==> src/rtl/dff_deser_pkg.sv <==
// dff_deser_pkg: shared width default and FSM state type for the deserializer.
package dffx;
  localparam int dff_bits_count = 8;
  typedef enum logic {COLLECT, HOLD} deser_state_e;
endpackage

==> src/rtl/dff_deser_if.sv <==
// dff_deser_if: serial-in / word-out handshake bundle of the deserializer.
interface dff_deser_if import dffx::*; #(parameter int BITS_COUNT = dff_bits_count);
  logic flush;
  logic ser_valid;
  logic ser_data;
  logic ser_ready;
  logic par_valid;
  logic par_ready;
  logic [BITS_COUNT-1:0] par_data;
  logic [7:0] word_count;
  logic parity_err;
  modport master (output flush, ser_valid, ser_data, par_ready,
                  input ser_ready, par_valid, par_data, word_count, parity_err);
  modport slave (input flush, ser_valid, ser_data, par_ready,
                 output ser_ready, par_valid, par_data, word_count, parity_err);
endinterface

==> src/rtl/dff_deser.sv <==
// dff_deser: bit-serial to word-parallel deserializer with held output word.
// Define DFF_DESER_PARITY_EN to expect a trailing even-parity bit per word.
module dff_deser import dffx::*; #(
  parameter int BITS_COUNT = dff_bits_count,
  parameter bit MSB_FIRST = 1'b1
) (
  input logic clk,
  input logic rst,
  dff_deser_if.slave bus
);
`ifdef DFF_DESER_PARITY_EN
  localparam logic [6:0] LAST = 7'(BITS_COUNT);
`else
  localparam logic [6:0] LAST = 7'(BITS_COUNT - 1);
`endif
  deser_state_e state;
  logic [6:0] cnt;
  logic [BITS_COUNT-1:0] sreg, word, par_data;
  logic par_valid, perr;
  logic [7:0] word_count;
  assign word = MSB_FIRST ? {sreg[BITS_COUNT-2:0], bus.ser_data} : {bus.ser_data, sreg[BITS_COUNT-1:1]};
  assign bus.ser_ready = state == COLLECT;
  assign bus.par_valid = par_valid;
  assign bus.par_data = par_data;
  assign bus.word_count = word_count;
  assign bus.parity_err = perr;
  always_ff @(posedge clk or posedge rst)
    if (rst) begin
      state <= COLLECT;
      cnt <= '0;
      sreg <= '0;
      par_data <= '0;
      par_valid <= 1'b0;
      word_count <= '0;
      perr <= 1'b0;
    end else begin
      perr <= 1'b0;
      if (state == HOLD) begin
        if (bus.par_ready) begin
          state <= COLLECT;
          par_valid <= 1'b0;
          word_count <= word_count + 8'd1;
        end
      end else if (bus.flush) begin
        cnt <= '0;
        sreg <= '0;
      end else if (bus.ser_valid) begin
        if (cnt == LAST) begin
          cnt <= '0;
          sreg <= '0;
`ifdef DFF_DESER_PARITY_EN
          // the parity bit is not shifted in; sreg already holds the data bits
          if ((^sreg) == bus.ser_data) begin
            par_data <= sreg;
            par_valid <= 1'b1;
            state <= HOLD;
          end else perr <= 1'b1;
`else
          par_data <= word;
          par_valid <= 1'b1;
          state <= HOLD;
`endif
        end else begin
          cnt <= cnt + 7'd1;
          sreg <= word;
        end
      end
    end
endmodule

==> src/flat_wrapper.sv <==
// flat-port wrapper written by rule: the top's interface ports become plain ports
module dff_deser_flat import dffx::*;
#(
  parameter int BITS_COUNT = dff_bits_count,
  parameter bit MSB_FIRST = 1'b1
)
  (clk, rst, bus_flush, bus_ser_valid, bus_ser_data, bus_par_ready, bus_ser_ready, bus_par_valid, bus_par_data, bus_word_count, bus_parity_err);
  dff_deser_if #(.BITS_COUNT(BITS_COUNT)) bus_i ();
  input logic clk;
  input logic rst;
  input wire logic [$bits(bus_i.flush)-1:0] bus_flush;
  input wire logic [$bits(bus_i.ser_valid)-1:0] bus_ser_valid;
  input wire logic [$bits(bus_i.ser_data)-1:0] bus_ser_data;
  input wire logic [$bits(bus_i.par_ready)-1:0] bus_par_ready;
  output wire logic [$bits(bus_i.ser_ready)-1:0] bus_ser_ready;
  output wire logic [$bits(bus_i.par_valid)-1:0] bus_par_valid;
  output wire logic [$bits(bus_i.par_data)-1:0] bus_par_data;
  output wire logic [$bits(bus_i.word_count)-1:0] bus_word_count;
  output wire logic [$bits(bus_i.parity_err)-1:0] bus_parity_err;
  assign bus_i.flush = bus_flush;
  assign bus_i.ser_valid = bus_ser_valid;
  assign bus_i.ser_data = bus_ser_data;
  assign bus_i.par_ready = bus_par_ready;
  assign bus_ser_ready = bus_i.ser_ready;
  assign bus_par_valid = bus_i.par_valid;
  assign bus_par_data = bus_i.par_data;
  assign bus_word_count = bus_i.word_count;
  assign bus_parity_err = bus_i.parity_err;
  dff_deser #(.BITS_COUNT(BITS_COUNT), .MSB_FIRST(MSB_FIRST)) u_core (.clk(clk), .rst(rst), .bus(bus_i));
endmodule
==> config.mk <==
export PLATFORM = ihp-sg13g2
export DESIGN_NAME = dff_deser_flat
export DESIGN_NICKNAME = d
export VERILOG_FILES = /design/src/rtl/dff_deser_pkg.sv /design/src/rtl/dff_deser_if.sv /design/src/rtl/dff_deser.sv /design/src/flat_wrapper.sv
export SDC_FILE = /design/constraint.sdc
export NUM_CORES = 1
export LEC_CHECK = 0
export ABC_AREA = 1
export CAP_MARGIN = 25
export CORE_MARGIN = 20
export CORE_UTILIZATION = 60
export DETAILED_ROUTE_END_ITERATION = 10
export DONT_BUFFER_PORTS = 1
export PLACE_DENSITY = 0.84
export SLEW_MARGIN = 20
export SYNTH_ARGS = -nofsm -noshare
export SYNTH_HDL_FRONTEND = slang
export SYNTH_SLANG_ARGS = --single-unit
==> constraint.sdc <==
create_clock -name clk -period 1.23 [get_ports clk]
set_input_delay 0.1845 -clock clk [delete_from_list [all_inputs] [get_ports clk]]
set_output_delay 0.1845 -clock clk [all_outputs]
set_load 0.03 [all_outputs]
==> reports/qor.yml <==
synth_area_um2: 2580
layout-drive-gt1-share_pct: 9.88
cap_violations: 0
layout_commonest_cell: "nand2_1"
place_area_um2: 2630
final.setup.tns_ns: 0
path_max_fanout: 7
fin_util_pct: 68.8
holdBufCountCts: 0
antenna_found_initial: 0
hold_viol_final: 0
drc: 0
fmaxAchievable_ghz: 0.897
grt_pass1_vias: 1011
final_nets: 180
start_util_pct: 65.3
skew_ns: 0.00622
clockRootBuffer: "buf_2"
min_path_cells: 1
slew_headroom_pct: 89.8
worst_slack_ns: 0.115
place_ws_ns: 0.159
grtUsageTotal_pct: 5.32
slew_viol_final: 0
fp-row-count: 16
cts_sinks: 32
dr_wl_metal4_um: 121
postRouteAntennaNets: 0
drv_fanout: 0
synthCells: 153
cts_max_level: 3
dieWidth_um: 106
cp-end-kind: "flop"
vias_per_cell: 6.16
worstPathRequired_ns: 1.34
drt_wl_total_mm: 3.91
routedWlPerCell_um: 22.8
worst_pin_slew_ns: 0.256
port_buffers: 0
first_pass_iters: 4
diodes: 0
syn_avg_cell_area_um2: 16.9
clk_pin_slew_ns: 0.04
die_h_um: 106
core_area_um2: 3950
drtIter0Drc: 51
startpoint_type: "flop"
yosysSeqAreaShare_pct: 60.8
cts_buffer_depth: 2
ios: 25
cts.repair.resized: 0
dieArea_um2: 11100
final_cell_mix: "nand2_1, dfrbpq_1, nand3_1, buf_1, inv_1"
dpl.hpwl_mm: 3.12
wl_metal3_mm: 1.58
grt_overflow: 0
busiest_layer: "Metal2"
n_tap_cell: 0
finalSetupViolations: 0
clk_latency_ns: 0.22
rsz0062_at_grt: "no"
grt_max_degree: 9
cts_buffers: 9
cts_tree: "built"
worstSetupPathType: "reg -> reg"
syn_nets: 159
status: "finished clean"
design_area_um2: 2710
metal2Wirelength_mm: 2.21
power.density_nw_per_um2: 818
grt_first_pass_wirelength_mm: 6.31
routed-via-count: 1059
cts_setup_buffers: 0
synth_warnings: 1
arrival_ns: 1.22
metal4_usage_pct: 0
p_leak_nw: 89.9
vdd_drop_max_v: 0.00617
reg2reg_depth: 8
hp-class: "in -> reg"
fin_crit_ns: 1.11
yosys_register_bits: 32
place_congestion: 0.453
syn_to_final_growth_pct: 5.28
use_metal3_pct: 7.34
fin_crit_sh_pct: 90.6
synthDistinctLibCells: 21
grt_util_metal2_pct: 15.0
[state kept, by name (all words and copies together), names as in the netlist]
register,count
u_core.state,1
u_core.bus.par_data,8
u_core.bus.par_valid,1
u_core.cnt,7
u_core.sreg,7
u_core.bus.word_count,8
[final timing paths]
kind	start	endpoint	slack (ns)
worst max-delay path	u_core.cnt[0]$_DFFE_PP0P_	u_core.sreg[3]$_DFFE_PP0P_	0.12
max in group asynchronous	rst	u_core.bus.word_count[2]$_DFFE_PP0P_	0.73
worst max register to register	u_core.cnt[0]$_DFFE_PP0P_	u_core.sreg[3]$_DFFE_PP0P_	0.12
worst min register to register	u_core.sreg[6]$_DFFE_PP0P_	u_core.sreg[6]$_DFFE_PP0P_	0.30
worst min-delay path	bus_par_ready	u_core.state$_DFF_PP0_	0.03
min in group asynchronous	rst	u_core.sreg[0]$_DFFE_PP0P_	0.21
[metrics by stage]
step	hold slack, ns	cells	power, mW
2_1_floorplan	0.258	153	1.83
3_3_place_gp	0.261	163	1.88
3_5_place_dp	0.264	163	1.90
4_1_cts	0.0246	172	2.23
5_1_grt	0.00698	172	2.30
6_report	0.0341	172	2.22
[layout make-up]
type | count | area [µm²]
Fill cell | 180 | 1230
Multi-Input combinational cell | 102 | 876
Inverter | 14 | 79.8
Sequential cell | 32 | 1570
Tie cell | 1 | 7.26
Clock buffer | 9 | 81.6
Timing Repair Buffer | 14 | 102
[cells in the mapped netlist (all sizes together)]
cell type / n / area [µm²]
a21oi: 6 / 54.4
buf: 4 / 47.2
dfrbpq: 32 / 1570
inv: 14 / 79.8
nand2: 51 / 377
nand2b: 1 / 9.07
nand3: 15 / 136
nand4: 6 / 65.3
nor2: 11 / 90.7
nor2b: 2 / 18.1
nor3: 2 / 25.4
o21ai: 3 / 27.2
tielo: 1 / 7.26
xnor2: 3 / 43.5
xor2: 2 / 29.0
[critical path: stages (launching register included)]
cell and delay, ns:
dfrbpq_1 0.21, nand2_2 0.07, nor2_2 0.14, inv_2 0.05, nor3_2 0.14, buf_1 0.19
nor2_2 0.10, nand2_1 0.05, nand2_1 0.05
[report_power, final]
group | internal (mW) | total (mW) | switching [mW]
sequential | 1.57 | 1.66 | 0.0913
clock | 0.143 | 0.348 | 0.205
combinational | 0.0677 | 0.209 | 0.141
total | 1.78 | 2.22 | 0.437
[layer usage]
layer	up-vias	part of all wire, %
Metal5	-	0
Metal4	0	3.1
Metal3	28	40
Metal2	479	57
Metal1	552	-
[logic make-up (layout without fill, tap and decap cells)]
family	Yosys count	count (layout)	share of synthesized area, %
AOI/OAI and AO/OA	9	9	3.17
xor gates and xnor gates	5	5	2.81
buffers and inverters	18	37	4.93
DFF	32	32	60.8
other	1	1	0.281
and+or+nand+nor	88	88	28.0
No activity file was read; power rests on OpenSTA's default activity.
